$ cat src/rtl/magic_square_sequencer.sv
// Sequential 3x3 magic-square checker: one line summed per cycle.
// Ports: clock/reset, start/ready in, num1..num9 digits, done/ack out,
//   sum (top-row sum), it_is_magic, mismatch_line.
// Option: define EARLY_ABORT_EN to finish on the first failing line.
module magic_square_sequencer #(
  parameter int DIGIT_W = 4,
  localparam int SUM_W = DIGIT_W + 2
) (
  input  logic               clock,
  input  logic               reset,
  input  logic               start,
  input  logic [DIGIT_W-1:0] num1,
  input  logic [DIGIT_W-1:0] num2,
  input  logic [DIGIT_W-1:0] num3,
  input  logic [DIGIT_W-1:0] num4,
  input  logic [DIGIT_W-1:0] num5,
  input  logic [DIGIT_W-1:0] num6,
  input  logic [DIGIT_W-1:0] num7,
  input  logic [DIGIT_W-1:0] num8,
  input  logic [DIGIT_W-1:0] num9,
  output logic               ready,
  output logic               done,
  input  logic               ack,
  output logic [SUM_W-1:0]   sum,
  output logic               it_is_magic,
  output logic [2:0]         mismatch_line
);

  typedef enum logic [1:0] {
    IDLE = 2'd0,
    SCAN = 2'd1,
    DONE = 2'd2
  } state_t;

  state_t state;
  logic [DIGIT_W-1:0] g [9];
  logic [2:0] idx;

  logic [DIGIT_W-1:0] op_a;
  logic [DIGIT_W-1:0] op_b;
  logic [DIGIT_W-1:0] op_c;
  logic [SUM_W-1:0]   line;
  logic               miss;
  logic               last;

  // Operand select for the shared adder; g[] is row-major.
  always_comb begin
    op_a = g[0];
    op_b = g[1];
    op_c = g[2];
    case (idx)
      3'd0: begin op_a = g[0]; op_b = g[1]; op_c = g[2]; end
      3'd1: begin op_a = g[3]; op_b = g[4]; op_c = g[5]; end
      3'd2: begin op_a = g[6]; op_b = g[7]; op_c = g[8]; end
      3'd3: begin op_a = g[0]; op_b = g[3]; op_c = g[6]; end
      3'd4: begin op_a = g[1]; op_b = g[4]; op_c = g[7]; end
      3'd5: begin op_a = g[2]; op_b = g[5]; op_c = g[8]; end
      3'd6: begin op_a = g[0]; op_b = g[4]; op_c = g[8]; end
      3'd7: begin op_a = g[2]; op_b = g[4]; op_c = g[6]; end
      default: begin op_a = g[0]; op_b = g[1]; op_c = g[2]; end
    endcase
  end

  assign line = {2'b00, op_a} + {2'b00, op_b} + {2'b00, op_c};

  // Only the first failing line is recorded.
  assign miss = (idx != 3'd0) && (line != sum) && it_is_magic;

`ifdef EARLY_ABORT_EN
  assign last = (idx == 3'd7) || miss;
`else
  assign last = (idx == 3'd7);
`endif

  always_ff @(posedge clock or posedge reset) begin
    if (reset) begin
      state         <= IDLE;
      ready         <= 1'b1;
      done          <= 1'b0;
      sum           <= '0;
      it_is_magic   <= 1'b0;
      mismatch_line <= 3'd0;
      idx           <= 3'd0;
      for (int i = 0; i < 9; i++) g[i] <= '0;
    end else begin
      unique case (state)
        IDLE: begin
          if (start) begin
            g[0]  <= num1;
            g[1]  <= num2;
            g[2]  <= num3;
            g[3]  <= num4;
            g[4]  <= num5;
            g[5]  <= num6;
            g[6]  <= num7;
            g[7]  <= num8;
            g[8]  <= num9;
            idx   <= 3'd0;
            ready <= 1'b0;
            state <= SCAN;
          end
        end
        SCAN: begin
          if (idx == 3'd0) begin
            sum           <= line;
            it_is_magic   <= 1'b1;
            mismatch_line <= 3'd0;
          end else if (miss) begin
            it_is_magic   <= 1'b0;
            mismatch_line <= idx;
          end
          if (last) begin
            done  <= 1'b1;
            state <= DONE;
          end else begin
            idx <= idx + 3'd1;
          end
        end
        DONE: begin
          if (ack) begin
            done  <= 1'b0;
            ready <= 1'b1;
            state <= IDLE;
          end
        end
        default: begin
          state <= IDLE;
          ready <= 1'b1;
          done  <= 1'b0;
        end
      endcase
    end
  end

endmodule

$ cat config.mk
export PLATFORM = ihp-sg13g2
export DESIGN_NAME = magic_square_sequencer
export DESIGN_NICKNAME = d
export VERILOG_FILES = /design/src/rtl/magic_square_sequencer.sv
export SDC_FILE = /design/constraint.sdc
export NUM_CORES = 1
export LEC_CHECK = 0
export BUFFER_PORTS_ARGS = -buffer_cell sg13g2_buf_2
export CAP_MARGIN = 40
export CORE_MARGIN = 20
export CORE_UTILIZATION = 47
export CTS_CLUSTER_DIAMETER = 50
export DETAILED_ROUTE_END_ITERATION = 8
export PLACE_DENSITY_LB_ADDON = 0.15
export SETUP_SLACK_MARGIN = 0.05
export SLEW_MARGIN = 0
export SYNTH_ARGS = -nofsm -noshare
export SYNTH_HDL_FRONTEND = slang
export SYNTH_SLANG_ARGS = --single-unit
$ cat constraint.sdc
create_clock -name clock -period 3.3 [get_ports clock]
set_input_delay 0.33 -clock clock [delete_from_list [all_inputs] [get_ports clock]]
set_output_delay 0.33 -clock clock [all_outputs]
set_load 0.005 [all_outputs]
# == Word level (Yosys, flattened, before mapping) ==
# Index checks and enable logic that the tools add are counted.
# classes
n_mux,20
n_reduce_logical,19
n_eq_ne,14
n_bitwise,2
addsub,3
# ops
cell,n
$pmux 4 s5,3
$eq 3x3->1 const B,4
$mux 3,4
$reduce_and 3->1,4
$ne 2x2->1 const B,4
$add 5x4->6,1
$eq 3x2->1 const B,2
$mux 1,6
$mux 2,3
$ne 6x6->1,1
$pmux 1 s3,2
$pmux 2 s3,1
$pmux 3 s2,1
$reduce_and 2->1,3
$reduce_or 3->1,2
$add 4x4->5,1
$reduce_bool 2->1,2
$reduce_or 2->1,2
$reduce_or 4->1,1
$add 3x1->3 const B,1
$eq 3x1->1 const B,1
$logic_not 3->1,1
$reduce_bool 3->1,1
$eq 2x1->1 const B,1
4 further kinds,6
# word_totals
input_bits,40
elab_cells,74
output_inout_bits,12
register_bits,53

# == Longest topological paths before layout ==
# Gate-level depths: netlist of the first run.
# logic_depth
ltp_word,10
mapped_depth,15

# == Least setup slack after synthesis of the first run ==
# OpenSTA, ideal clock, no wires.
# synth_path
kind,register to register
from,register idx[0]
to,register mismatch_line[1]
stages_incl_launch_ff,14
required_time_ns,3.182
t_arrival_ns,2.074
path_slack_ns,1.107
synth_period_minus_slack_ns,2.193
cell_sequence,dfrbpq_1 -> buf_16 -> nor2b_2 -> buf_8 -> mux2_1 -> a221oi_1 -> a221oi_1 -> or3_1 -> a221oi_1 -> nand4_1 -> a21o_1 -> a221oi_1 -> nor3_2 -> mux2_1
# synth_via
elab_chain_cells,10
word_cells_on_any_way,25
cone_classes,add/sub: 2; eq/ne: 8; mux: 4; reduce/logical: 11
# synth_lines
item,line,rtl
"start, declared",37,logic [2:0] idx;
"start signal, assigned",116,idx <= idx + 3'd1;
$eq 3x3->1 (tied with other cells),51,case (idx)
$reduce_or 4->1 (no line) (tied with other cells),-,
$pmux 4 s5,51,
$add 4x4->5,64,"assign line = {2'b00, op_a} + {2'b00, op_b} + {2'b00, op_c};"
$add 5x4->6,64,
$ne 6x6->1,67,assign miss = (idx != 3'd0) && (line != sum) && it_is_magic;
$logic_and 1x1->1 (2 in a row),67,
$reduce_bool 2->1 (no line),-,
$reduce_and 2->1 (no line),-,
"end signal, assigned",110,mismatch_line <= idx;
"end, declared",26,output logic [2:0] mismatch_line
# Parallel ways exist; a longest one is shown, timed or not.
# A chain may end at the register's enable or synchronous reset.

# == Final worst setup path of the first run ==
# Ends and elaborated chain as after synthesis.

==> results of run 1 <==
sequential cells by signal (all words and copies together) (netlist names):
register	flops
idx	3
mismatch_line	3
done	1
ready	1
state	2
it_is_magic	1
sum	6
g	36
final cells by class:
cell class / instances / area, sq um
Fill cell: 675 / 5330
Multi-Input combinational cell: 233 / 2900
Sequential cell: 53 / 2600
Timing Repair Buffer: 79 / 668
Clock buffer: 9 / 131
Inverter: 17 / 92.5
Clock inverter: 3 / 16.3
how the worst min path moves through the flow:
stage | cells after the start | endpoint | slack, ns
2_1_floorplan | 2 | done$_DFFE_PP0P_ | 0.28
5_1_grt | 3 | g[16]$_DFFE_PP0P_ | 0.23
6_report | 3 | g[16]$_DFFE_PP0P_ | 0.24
3_5_place_dp | 2 | done$_DFFE_PP0P_ | 0.31
4_1_cts | 3 | g[16]$_DFFE_PP0P_ | 0.24
3_3_place_gp | 2 | done$_DFFE_PP0P_ | 0.30
stage by stage:
step | hold slack (ns) | util, %
final | 0.245 | 54.5
after global routing | 0.228 | 54.5
after CTS | 0.237 | 54.5
after detailed placement | 0.305 | 53.3
after global placement | 0.295 | 53.3
after floorplan | 0.280 | -
logic make-up (layout without fill, tap and decap cells):
| family | after synthesis | count (layout) | share of synthesized area, % |
|---|---|---|---|
| simple gates | 103 | 103 | 15.7 |
| mux | 60 | 60 | 20.1 |
| compound gates | 53 | 53 | 9.53 |
| flops | 53 | 53 | 44.4 |
| buf+inv | 33 | 108 | 5.96 |
| xor+xnor | 17 | 17 | 4.22 |
tightest hold or removal path, stage by stage:
cell and delay (ns):
sg13g2_buf_2 0.06, sg13g2_nand2_1 0.03, sg13g2_o21ai_1 0.04
synth_stat cells, drive strengths merged, types with 2 or more instances:
| library cell | instances | area share (%) |
|---|---|---|
| mux4 | 4 | 2.6 |
| dfrbpq | 53 | 44 |
| a21o | 7 | 1.5 |
| o21ai | 17 | 2.6 |
| nor3 | 7 | 1.2 |
| a21oi | 16 | 2.6 |
| a22oi | 7 | 1.3 |
| nand4 | 2 | 0.37 |
| xor2 | 4 | 0.99 |
| nor2b | 12 | 1.9 |
| nand3 | 15 | 2.3 |
| nor2 | 17 | 2.1 |
| nand2 | 23 | 2.9 |
| nand3b | 6 | 1.3 |
| or2 | 3 | 0.53 |
| a221oi | 6 | 1.5 |
| or3 | 2 | 0.43 |
| and3 | 2 | 0.43 |
| inv | 17 | 1.6 |
| and2 | 4 | 0.62 |
| mux2 | 56 | 18 |
| xnor2 | 13 | 3.2 |
| buf | 16 | 4.4 |
| nand2b | 9 | 1.4 |
metal layers:
| metal | vias to the layer above | routed length, microns | GRT usage [%] |
|---|---|---|---|
| Metal3 | 32 | 4680 | 10.3 |
| Metal4 | 0 | 102 | 0 |
| Metal5 | - | 0 | 0 |
| Metal1 | 1317 | - | - |
| Metal2 | 1106 | 5300 | 14.6 |
==> metrics.md, run 1 <==
| Metric | Value |
|---|---|
| Clock Pin Slew Worst Setup and Hold Paths | 0.05 ns |
| Fraction of the cycle the final worst path needs | 81.7% |
| Mapped cell area | around 6000 sq um |
| Number of cells in the finished layout apart from fillers | approximately 390 |
| Die Footprint | roughly 23000 sq um |
| Remaining antenna violation count after routing | 0 |
| Max Clk Rate | roughly 370 MHz |
| Diodes inserted | 0 |
| Top Family by Delay on Critical Path | compound AO/OA/AOI/OAI gates |
| Number of max-slew violations in the final report | 0 |
| Post-route minimum period | 2.69 ns |
| All-Layer GR Usage | approximately 6% |
| Origin of the critical flop-to-flop path | idx[0]$_DFFE_PP0P_ |
| RSZ-0062 raised after global routing | no |
| DIE HEIGHT | 151 microns |
| Clock insertion delay at the later pin of the skew report | approximately 0.24 ns |
| Proportion of synthesized chip area in sequential cells | 44.4% |
| Flip-flop and latch count after synthesis | 53 |
| Buffer depth of the longest clock path | 2 |
| Commonest non-fill, non-tap cell in the layout | sg13g2_dfrbpq_1 |
| Arrival @ worst endpoint | 2.82 ns |
| Start point of the critical path | idx[0]$_DFFE_PP0P_ |
| Logic depth of the worst setup path including buffers | 15 |
| Total cell area at the placement stage | between 6000 and 7000 sq um |
| Worst reg-to-reg setup slack | slightly above 0.6 ns |
| Iteration count of the initial detailed-routing pass | 4 |
| Die Wd | 151 microns |
| Number of global-route vias before repair | approximately 2600 |
| Worst hold path type | input pin to register |
| CORE AREA | between 10000 and 15000 sq um |
| CP Max Fanout | 8 |
| Detailed-route vias per instance | between 6 and 7 |
| Worst Min Path Start | num5[0] |
| Predominant post-synthesis flop cell | sg13g2_dfrbpq_1 |
| DRC errors left | 0 |
| Crit path top cell by count | sg13g2_buf_1 |
| Number of max-cap violations | 0 |
| Critical path buffers and inverters | 3 |
| Final number of hold-violating endpoints | 0 |
| CTS H-tree lvls | 3 |
| Wirelength per Cell | ~26 microns |
| Critical path data required time | between 3 and 4 ns |
| Endpoint of the worst register-to-register path | mismatch_line[1]$_DFFE_PP0P_ |
| P&R area growth vs syn | 9.57% |
| Final non-filler cell area | approximately 6400 sq um |
| Num CTS Buffers | 9 |
| Cells traversed along the worst timing path | buf_1, buf_1, buf_1, nor2_1, a22oi_1, nand3_1, a221oi_1, or2_1, a21oi_2, a22oi_1, and3_1, mux2_1, a221oi_1, nor3_2, mux2_1 |
| Setup slack at placement | between 0.6 and 0.7 ns |
| Global-route wire length before repair | approximately 16 mm |
| Crit-path max cell delay | roughly 0.25 ns |
| Result of the run | complete, no violations |
| Cells after DPL | between 300 and 400 |
| Synthesized netlist cell count | ~320 |
| Layout net count | around 430 |
| Slowest cell on the critical path | sg13g2_a221oi_1 |
| Worst slew pin tran | roughly 0.61 ns |
| Total of buffers placed on input and output ports | between 50 and 60 |
| Pin count of the biggest net entering global routing | 9 |
| Worst Setup End Kind | register |
| Most frequent cells in the layout | 53 x sg13g2_dfrbpq_1, 52 x sg13g2_mux2_1, 52 x sg13g2_buf_2, 27 x sg13g2_buf_1, 23 x sg13g2_nand2_1 |
| Vias | between 2000 and 2500 |
| Root buf cell | sg13g2_buf_4 |
| TritonCTS clock tree | built |
| Warnings from Yosys | 1 |
| Wirelength, routed | 10.1 mm |
| Number of sinks on the clock net | 53 |
| Final clock skew | between 0.004 and 0.005 ns |
| Half-perimeter wire length of the detailed placement result | 8.13 mm |
| Cell Rows | 28 |
| Start-to-end type of the worst setup path | register to register |
| Effective utilization at floorplan | around 50% |
| Setup violations, final | 0 |
| Fraction of layout cells with a size suffix above 1 | between 15 and 20% |
| DRC violation total after the first TritonRoute iteration | between 100 and 150 |
| Total number of tap cells | 0 |
| Mean post-synth cell area | 18.3 sq um |
| Congestion Overflow GR | 0 |
| Synth Net Count | between 300 and 400 |
| Worst setup margin | between 0.6 and 0.7 ns |
| Number of antenna violations at the first check in global routing | 0 |
| CTS hold repair buffers | 0 |
| Final Wtd Congestion | around 0.5 |
| Total negative setup slack | 0 ns |
| Startpoint type of the worst setup path | register |
| Number of distinct standard cells referenced by the synthesized netlist | 34 |
| Relative slew slack | between 70% and 80% |
| I/O Pins | 52 |
| Crit path capture | mismatch_line[1]$_DFFE_PP0P_ |
| Count of buffers added by post-CTS timing repair for setup | 0 |
| Worst reg2reg path depth | 15 |
| Number of max-fanout violations in the final report | 0 |
| Count of cells resized by post-cts repair | 0 |
Power of run 1 is not shown: default switching activity piles up to over one toggle a cycle in this logic, so the estimate is an artifact.
==> run 2, diff against run 1 <==
--- a/config.mk
+++ b/config.mk
@@ -5,6 +5,7 @@
 export SDC_FILE = /design/constraint.sdc
 export NUM_CORES = 1
 export LEC_CHECK = 0
+export ABC_AREA = 1
 export BUFFER_PORTS_ARGS = -buffer_cell sg13g2_buf_2
 export CAP_MARGIN = 40
 export CORE_MARGIN = 20
==> constraint.sdc (replaced) <==
create_clock -name clock -period 2.6 [get_ports clock]
set_input_delay 0.26 -clock clock [delete_from_list [all_inputs] [get_ports clock]]
set_output_delay 0.26 -clock clock [all_outputs]
set_load 0.005 [all_outputs]
==> run 2 against run 1 <==
  * Critical path depth rose by 7
  * Synthesized cell count rose by 40%
  * Clock skew rose by 0.0016 ns
  * Wire length rose by 16%
  * Die area rose by 2.2%
  * Largest cell class unchanged
  * Worst setup slack got worse by 0.29 ns
  * Flip-flop and latch count did not move
  * Count of clock-buffer cells in the layout did not move
  * Non-clock buffer count fell by 1
  * Register-to-register slack got worse by 0.29 ns
==> metrics.md, run 2 <==
| Metric | Value |
|---|---|
| Top routing layer in use | Metal4 |
| Wirelength per Cell | 22.2 microns (-13%) |
| Worst setup margin | 0.319 ns (-0.286 ns) |
| Yosys top cell area share | 43.2% (-1.3 points) |
| Mapped cell area | 6010 sq um (+2.9%) |
| Final non-filler cell area | 6680 sq um (+4.3%) |
| Total negative setup slack | 0 ns (unchanged) |
| Number of sinks on the clock net | 53 (unchanged) |
| Start-to-end type of the worst setup path | register to register |
| Layout fillers | 753 (+12%) |
| Most numerous cell types in the synthesized netlist | 79 x sg13g2_nand2_1, 63 x sg13g2_nor2_1, 53 x sg13g2_dfrbpq_1 |
| All-Layer GR Usage | 6.82% (+0.71 points) |
| DIE HEIGHT | 153 microns (+1.1%) |
| Startpoint type of the worst setup path | register |
| Compound-gate portion of the synthesized area | 9.83% (+0.30 points) |
| Largest registers | g x36, sum x6 |
| DRC errors left | 0 (unchanged) |
| Setup violations, final | 0 (unchanged) |
| Flip-flop and latch area | 2600 sq um (unchanged) |
| Mean post-synth cell area | 13.5 sq um (-26%) |
| Warnings from Yosys | 1 (unchanged) |
| Worst Setup End Kind | register |
| Area share of xor/xnor cells in the synthesized design | 0.724% (-3.5 points) |
| Combinational family with the most area after synthesis | simple AND/OR/NAND/NOR gates |
| Die Footprint | 23400 sq um (+2.2%) |
| Wirelength, routed | 11.7 mm (+16%) |
| Cell Rows | 29 (+3.6%) |
| Metal2 Wirelength | 6.01 mm (+13%) |
| Arrival @ worst endpoint | 2.41 ns (-0.41 ns) |
| Remaining antenna violation count after routing | 0 (unchanged) |
| Relative slew slack | 82.3% (+6.7 points) |
| Number of global-route vias before repair | 2998 (+14%) |
| Synthesized netlist cell count | 446 (+40%) |
| Synth Net Count | 486 (+35%) |
| Clock insertion delay at the later pin of the skew report | 0.24 ns (about the same) |
| Largest cells by area after synthesis | sg13g2_dfrbpq_1 43%, sg13g2_nand2_1 9.5%, sg13g2_nor2_1 7.6%, sg13g2_a21oi_1 6.2%, sg13g2_nand2_2 5.8% |
| Final Wtd Congestion | 0.504 (+0.90%) |
| Total cell area at the placement stage | 6520 sq um (+4.3%) |
| Result of the run | complete, no violations |
| Number of max-cap violations | 0 (unchanged) |
| Setup slack at placement | 0.240 ns (-0.395 ns) |
| Worst hold path type | input pin to register |
| Commonest non-fill, non-tap cell in the layout | sg13g2_nand2_1 |
| Final clock skew | 0.00572 ns (+0.00157 ns) |
| Diodes inserted | 0 (unchanged) |
| Fraction of layout cells with a size suffix above 1 | 20.8% (+3.0 points) |
| CTS H-tree lvls | 3 (unchanged) |
| Post-route minimum period | 2.28 ns (-0.414 ns) |
| Total of buffers placed on input and output ports | 51 (unchanged) |
| Worst slew pin tran | 0.443 ns (-0.168 ns) |
| Share of cell area taken by muxes after synthesis | 3.62% (-17 points) |
| Iteration count of the initial detailed-routing pass | 5 (+1) |
| Die Wd | 153 microns (+1.1%) |
| Congestion Overflow GR | 0 (unchanged) |
| Half-perimeter wire length of the detailed placement result | 9.60 mm (+18%) |
| Total number of tap cells | 0 (unchanged) |
| Vias | 3081 (+25%) |
| Synthesized-area fraction occupied by and/or/nand/nor cells | 35.0% (+19 points) |
| I/O Pins | 52 (unchanged) |
| Detailed-route vias per instance | 5.87 (-5.8%) |
| Most numerous cell in the Yosys netlist | sg13g2_nand2_1 |
| Number of max-fanout violations in the final report | 0 (unchanged) |
| Layout net count | 564 (+30%) |
| Global-route wire length before repair | 18.3 mm (+11%) |
| Number of antenna violations at the first check in global routing | 0 (unchanged) |
| Proportion of synthesized chip area in sequential cells | 43.2% (-1.3 points) |
| Critical path data required time | 2.73 ns (-0.69 ns) |
| Most frequent cells in the layout | 79 x sg13g2_nand2_1, 63 x sg13g2_nor2_1, 55 x sg13g2_inv_1, 53 x sg13g2_dfrbpq_1, 51 x sg13g2_buf_2 |
| P&R area growth vs syn | 11.0% |
| TritonCTS clock tree | built |
| Top cell type by total area after synthesis | sg13g2_dfrbpq_1 |
| Predominant post-synthesis flop cell | sg13g2_dfrbpq_1 |
| DRC violation total after the first TritonRoute iteration | 184 (+53%) |
| Clock Pin Slew Worst Setup and Hold Paths | 0.05 ns (about the same) |
| CORE AREA | 12400 sq um (+5.4%) |
| Pin count of the biggest net entering global routing | 9 (unchanged) |
| Register name with the most flops | g |
| Number of max-slew violations in the final report | 0 (unchanged) |
| Number of distinct standard cells referenced by the synthesized netlist | 28 (-18%) |
| Buffer depth of the longest clock path | 2 (unchanged) |
| Detailed-routed wire length on Metal4 | 410 microns (+300%) |
| RSZ-0062 raised after global routing | no |
| Number of flip-flops under the largest register name | 36 (unchanged) |
| Area of combinational cells with multiple inputs | 2960 sq um (+2.3%) |
| Routed length on Metal3 | 5.23 mm (+12%) |
| Max Clk Rate | 438 MHz (+18%) |
| Effective utilization at floorplan | 48.6% (-1.2 points) |
| Fraction of the cycle the final worst path needs | 87.7% (+6.1 points) |
| Final number of hold-violating endpoints | 0 (unchanged) |
| Root buf cell | sg13g2_buf_4 |
| CP Max Fanout | 8 (unchanged) |
| Num CTS Buffers | 9 (unchanged) |
| Flip-flop and latch count after synthesis | 53 (unchanged) |
[run 2: metrics by stage]
stage / utilization (%) / cells / hold WS, ns
final: 54.0 / 525 / 0.195
after global routing: 54.0 / 525 / 0.164
after CTS: 53.9 / 525 / 0.182
after detailed placement: 52.7 / 513 / 0.288
after global placement: 52.7 / 513 / 0.286
after floorplan: - / 446 / 0.266
[run 2: layer usage]
| layer | up-vias | track usage [%] |
|---|---|---|
| Metal5 | - | 0 |
| Metal4 | 0 | 0 |
| Metal3 | 71 | 10.9 |
| Metal2 | 1382 | 17.2 |
| Metal1 | 1628 | - |
[run 2: cells by family after synthesis]
group | after synthesis
xor gates and xnor gates | 3
AOI/OAI and AO/OA | 63
muxes | 12
and+or+nand+nor | 249
DFF | 53
buffers and inverters | 66
[run 2: critical path, stage by stage (launching register included)]
cell and delay (ns):
sg13g2_dfrbpq_1 0.23, sg13g2_buf_1 0.21, sg13g2_nand2_2 0.17, sg13g2_nor2_2 0.17
sg13g2_nor2_2 0.11, sg13g2_nand3_1 0.08, sg13g2_nand2_2 0.08, sg13g2_nand2_1 0.06
sg13g2_nand3_1 0.08, sg13g2_nand2_1 0.07, sg13g2_nand2_1 0.07, sg13g2_o21ai_1 0.15
sg13g2_nand2_2 0.10, sg13g2_nand2_2 0.05, sg13g2_nand2_2 0.09, sg13g2_nand2_2 0.05
sg13g2_nand2_2 0.05, sg13g2_nor2_2 0.06, sg13g2_nand2_2 0.06, sg13g2_nand2_2 0.06
sg13g2_nand2_2 0.05, sg13g2_nand2_1 0.04, sg13g2_nand2_1 0.05
[run 2: path summary, 6_finish.rpt]
path | start | end | slack (ns) | cells after the start
max | idx[0]$_DFFE_PP0P_ | mismatch_line[1]$_DFFE_PP0P_ | 0.32 | 22
min | num4[1] | g[21]$_DFFE_PP0P_ | 0.20 | 3
max reg2reg | idx[0]$_DFFE_PP0P_ | mismatch_line[1]$_DFFE_PP0P_ | 0.32 | 22
min reg2reg | g[32]$_DFFE_PP0P_ | g[32]$_DFFE_PP0P_ | 0.30 | 2
max in group asynchronous | reset | mismatch_line[1]$_DFFE_PP0P_ | 1.70 | 4
min in group asynchronous | reset | g[22]$_DFFE_PP0P_ | 0.36 | 2
[run 2: final cells by class]
cell class / instances / area share (%)
Clock buffer: 9 / 1.96
Clock inverter: 3 / 0.245
Inverter: 55 / 4.62
Multi-Input combinational cell: 327 / 44.4
Sequential cell: 53 / 38.9
Timing Repair Buffer: 78 / 9.87
[run 2: repair_timing]
item,CTS,global route
setup endpoints to repair,0,4
hold endpoints to repair,0,0
setup buffers,0,0
gates resized for setup,0,1
hold buffers,0,0
Power of run 2 is left out for the same reason.
==> run 3, diff against run 2 <==
--- a/config.mk
+++ b/config.mk
@@ -8,8 +8,10 @@
 export ABC_AREA = 1
 export BUFFER_PORTS_ARGS = -buffer_cell sg13g2_buf_2
 export CAP_MARGIN = 40
+export CELL_PAD_IN_SITES_DETAIL_PLACEMENT = 0
+export CELL_PAD_IN_SITES_GLOBAL_PLACEMENT = 1
 export CORE_MARGIN = 20
-export CORE_UTILIZATION = 47
+export CORE_UTILIZATION = 45
 export CTS_CLUSTER_DIAMETER = 50
 export DETAILED_ROUTE_END_ITERATION = 8
 export PLACE_DENSITY_LB_ADDON = 0.15
==> run 3 against run 2 <==
  * Sequential share of layout area grew 0.12 points
  * Clock skew about the same
  * Count of clock-buffer cells in the layout did not move
  * Flip-flop and latch count is the same
  * Via count decreased by 5.7%
  * Critical path depth unchanged
  * Highest routed layer unchanged
==> metrics.md, run 3 (synthesized netlist as in run 2, its figures left out) <==
| Metric | Value |
|---|---|
| Result of the run | complete, no violations |
| Commonest non-fill, non-tap cell in the layout | sg13g2_nand2_1 |
| P&R area growth vs syn | 10.7% |
| RSZ-0062 raised after global routing | no |
| Detailed-route vias per instance | 5.56 (-5.3%) |
| CTS hold repair buffers | 0 (unchanged) |
| Post-route minimum period | 2.25 ns (-0.0305 ns) |
| Most frequent cells in the layout | 79 x sg13g2_nand2_1, 63 x sg13g2_nor2_1, 55 x sg13g2_inv_1, 53 x sg13g2_dfrbpq_1, 52 x sg13g2_buf_2 |
| Startpoint type of the worst setup path | register |
| Start-to-end type of the worst setup path | register to register |
| Layout net count | 562 (-0.35%) |
| Fraction of layout cells with a size suffix above 1 | 20.8% (+0.079 points) |
| Total of buffers placed on input and output ports | 51 (unchanged) |
| Count of cells resized by post-cts repair | 0 (unchanged) |
| Number of flip-flops under the largest register name | 36 (unchanged) |
| Fraction of the cycle the final worst path needs | 86.5% (-1.2 points) |
| Total cell area at the placement stage | 6510 sq um (-0.19%) |
| CTS H-tree lvls | 3 (unchanged) |
| Setup violations, final | 0 (unchanged) |
| Number of antenna violations at the first check in global routing | 0 (unchanged) |
| Worst Setup End Kind | register |
| Final number of hold-violating endpoints | 0 (unchanged) |
| Count of buffers added by post-CTS timing repair for setup | 0 (unchanged) |
| Largest registers | g x36, sum x6 |
| Cells after DPL | 511 (-0.39%) |
| Layout fillers | 768 (+2.0%) |
| Number of max-cap violations | 0 (unchanged) |
| Remaining antenna violation count after routing | 0 (unchanged) |
| Clock Pin Slew Worst Setup and Hold Paths | 0.05 ns (about the same) |
| Buffer depth of the longest clock path | 2 (unchanged) |
| Number of max-slew violations in the final report | 0 (unchanged) |
| CORE AREA | 12600 sq um (+2.1%) |
| Max Clk Rate | 444 MHz (+1.4%) |
| Die Footprint | 24200 sq um (+3.3%) |
| DIE HEIGHT | 156 microns (+1.6%) |
| Number of max-fanout violations in the final report | 0 (unchanged) |
| Worst setup margin | 0.350 ns (+0.0305 ns) |
| Setup slack at placement | 0.368 ns (+0.128 ns) |
| Number of global-route vias before repair | 3037 (+1.3%) |
| Vias | 2906 (-5.7%) |
| Register name with the most flops | g |
| Worst slew pin tran | 0.349 ns (-0.0936 ns) |
| Detailed-routed wire length on Metal4 | 217 microns (-47%) |
| All-Layer GR Usage | 6.69% (-0.13 points) |
| Clock insertion delay at the later pin of the skew report | 0.24 ns (about the same) |
| TritonCTS clock tree | built |
| Worst hold path type | input pin to register |
| Wirelength, routed | 11.6 mm (-0.38%) |
| Die Wd | 156 microns (+1.6%) |
| Number of sinks on the clock net | 53 (unchanged) |
| CP Max Fanout | 8 (unchanged) |
| Top routing layer in use | Metal4 |
| Final non-filler cell area | 6660 sq um (-0.30%) |
| Effective utilization at floorplan | 47.6% (-1.0 points) |
| Root buf cell | sg13g2_buf_4 |
| Congestion Overflow GR | 0 (unchanged) |
| DRC errors left | 0 (unchanged) |
| Final clock skew | 0.00522 ns (-0.000500 ns) |
| Relative slew slack | 86.1% (+3.7 points) |
| Pin count of the biggest net entering global routing | 9 (unchanged) |
| Wirelength per Cell | 22.2 microns (about the same) |
| Diodes inserted | 0 (unchanged) |
| Iteration count of the initial detailed-routing pass | 4 (-1) |
| Half-perimeter wire length of the detailed placement result | 9.52 mm (-0.82%) |
| Global-route wire length before repair | 18.3 mm (+0.28%) |
| Critical path data required time | 2.72 ns (about the same) |
| Total number of tap cells | 0 (unchanged) |
| Number of cells in the finished layout apart from fillers | 523 (-0.38%) |
| Final Wtd Congestion | 0.499 (-1.0%) |
| Cell Rows | 29 (unchanged) |
| Arrival @ worst endpoint | 2.37 ns (-0.04 ns) |
| DRC violation total after the first TritonRoute iteration | 119 (-35%) |
| Num CTS Buffers | 9 (unchanged) |
| Total negative setup slack | 0 ns (unchanged) |
| I/O Pins | 52 (unchanged) |
| Routed length on Metal3 | 5.10 mm (-2.6%) |
| Metal2 Wirelength | 6.29 mm (+4.7%) |
## run 3: cell count changes in the layout (fill, tap and decap cells not counted)
cell | before | now
sg13g2_buf_2 | 51 | 52
sg13g2_buf_1 | 27 | 24
sg13g2_nor3_1 | 6 | 7
sg13g2_nor3_2 | 2 | 1
## run 3: final timing paths
path                                     from                           end  slack [ns]  cells past startpoint
max in group asynchronous               reset              g[5]$_DFFE_PP0P_        1.65                      4
setup reg to reg           idx[0]$_DFFE_PP0P_  mismatch_line[1]$_DFFE_PP0P_        0.35                     22
hold / removal                        num2[0]             g[28]$_DFFE_PP0P_        0.19                      3
setup / recovery           idx[0]$_DFFE_PP0P_  mismatch_line[1]$_DFFE_PP0P_        0.35                     22
hold reg to reg             g[32]$_DFFE_PP0P_             g[32]$_DFFE_PP0P_        0.29                      2
min in group asynchronous               reset             g[23]$_DFFE_PP0P_        0.38                      2
## run 3: stage by stage
step / utilization [%] / hold slack (ns)
after floorplan: - / 0.266
after global routing: 52.7 / 0.172
after global placement: 51.5 / 0.281
after CTS: 52.7 / 0.181
final: 52.7 / 0.191
after detailed placement: 51.5 / 0.282
## run 3: layer usage
| metal | vias up | GRT usage, % |
|---|---|---|
| Metal1 | 1616 | - |
| Metal2 | 1247 | 16.5 |
| Metal3 | 43 | 10.9 |
| Metal4 | 0 | 0 |
| Metal5 | - | 0 |
## run 3: critical path, stage by stage (launching register included)
cell	delay [ns]
sg13g2_dfrbpq_1	0.29
sg13g2_buf_1	0.15
sg13g2_nand2_2	0.15
sg13g2_nor2_2	0.18
sg13g2_nor2_2	0.12
sg13g2_nand3_1	0.07
sg13g2_nand2_2	0.07
sg13g2_nand2_1	0.06
sg13g2_nand3_1	0.09
sg13g2_nand2_1	0.06
sg13g2_nand2_1	0.07
sg13g2_o21ai_1	0.16
sg13g2_nand2_2	0.11
sg13g2_nand2_2	0.05
sg13g2_nand2_2	0.08
sg13g2_nand2_2	0.05
sg13g2_nand2_2	0.05
sg13g2_nor2_2	0.06
sg13g2_nand2_2	0.06
sg13g2_nand2_2	0.06
sg13g2_nand2_2	0.05
sg13g2_nand2_1	0.04
sg13g2_nand2_1	0.05
## run 3: layout make-up
class / count / area, sq um / share of cell area, %
multi-input cells: 327 / 2960 / 44.4
flip-flops and latches: 53 / 2600 / 39.0
repair buffers: 76 / 646 / 9.71
inverters: 55 / 308 / 4.63
clock buffers: 9 / 131 / 1.96
clock inverters: 3 / 16.3 / 0.245
Power of run 3 is left out for the same reason.
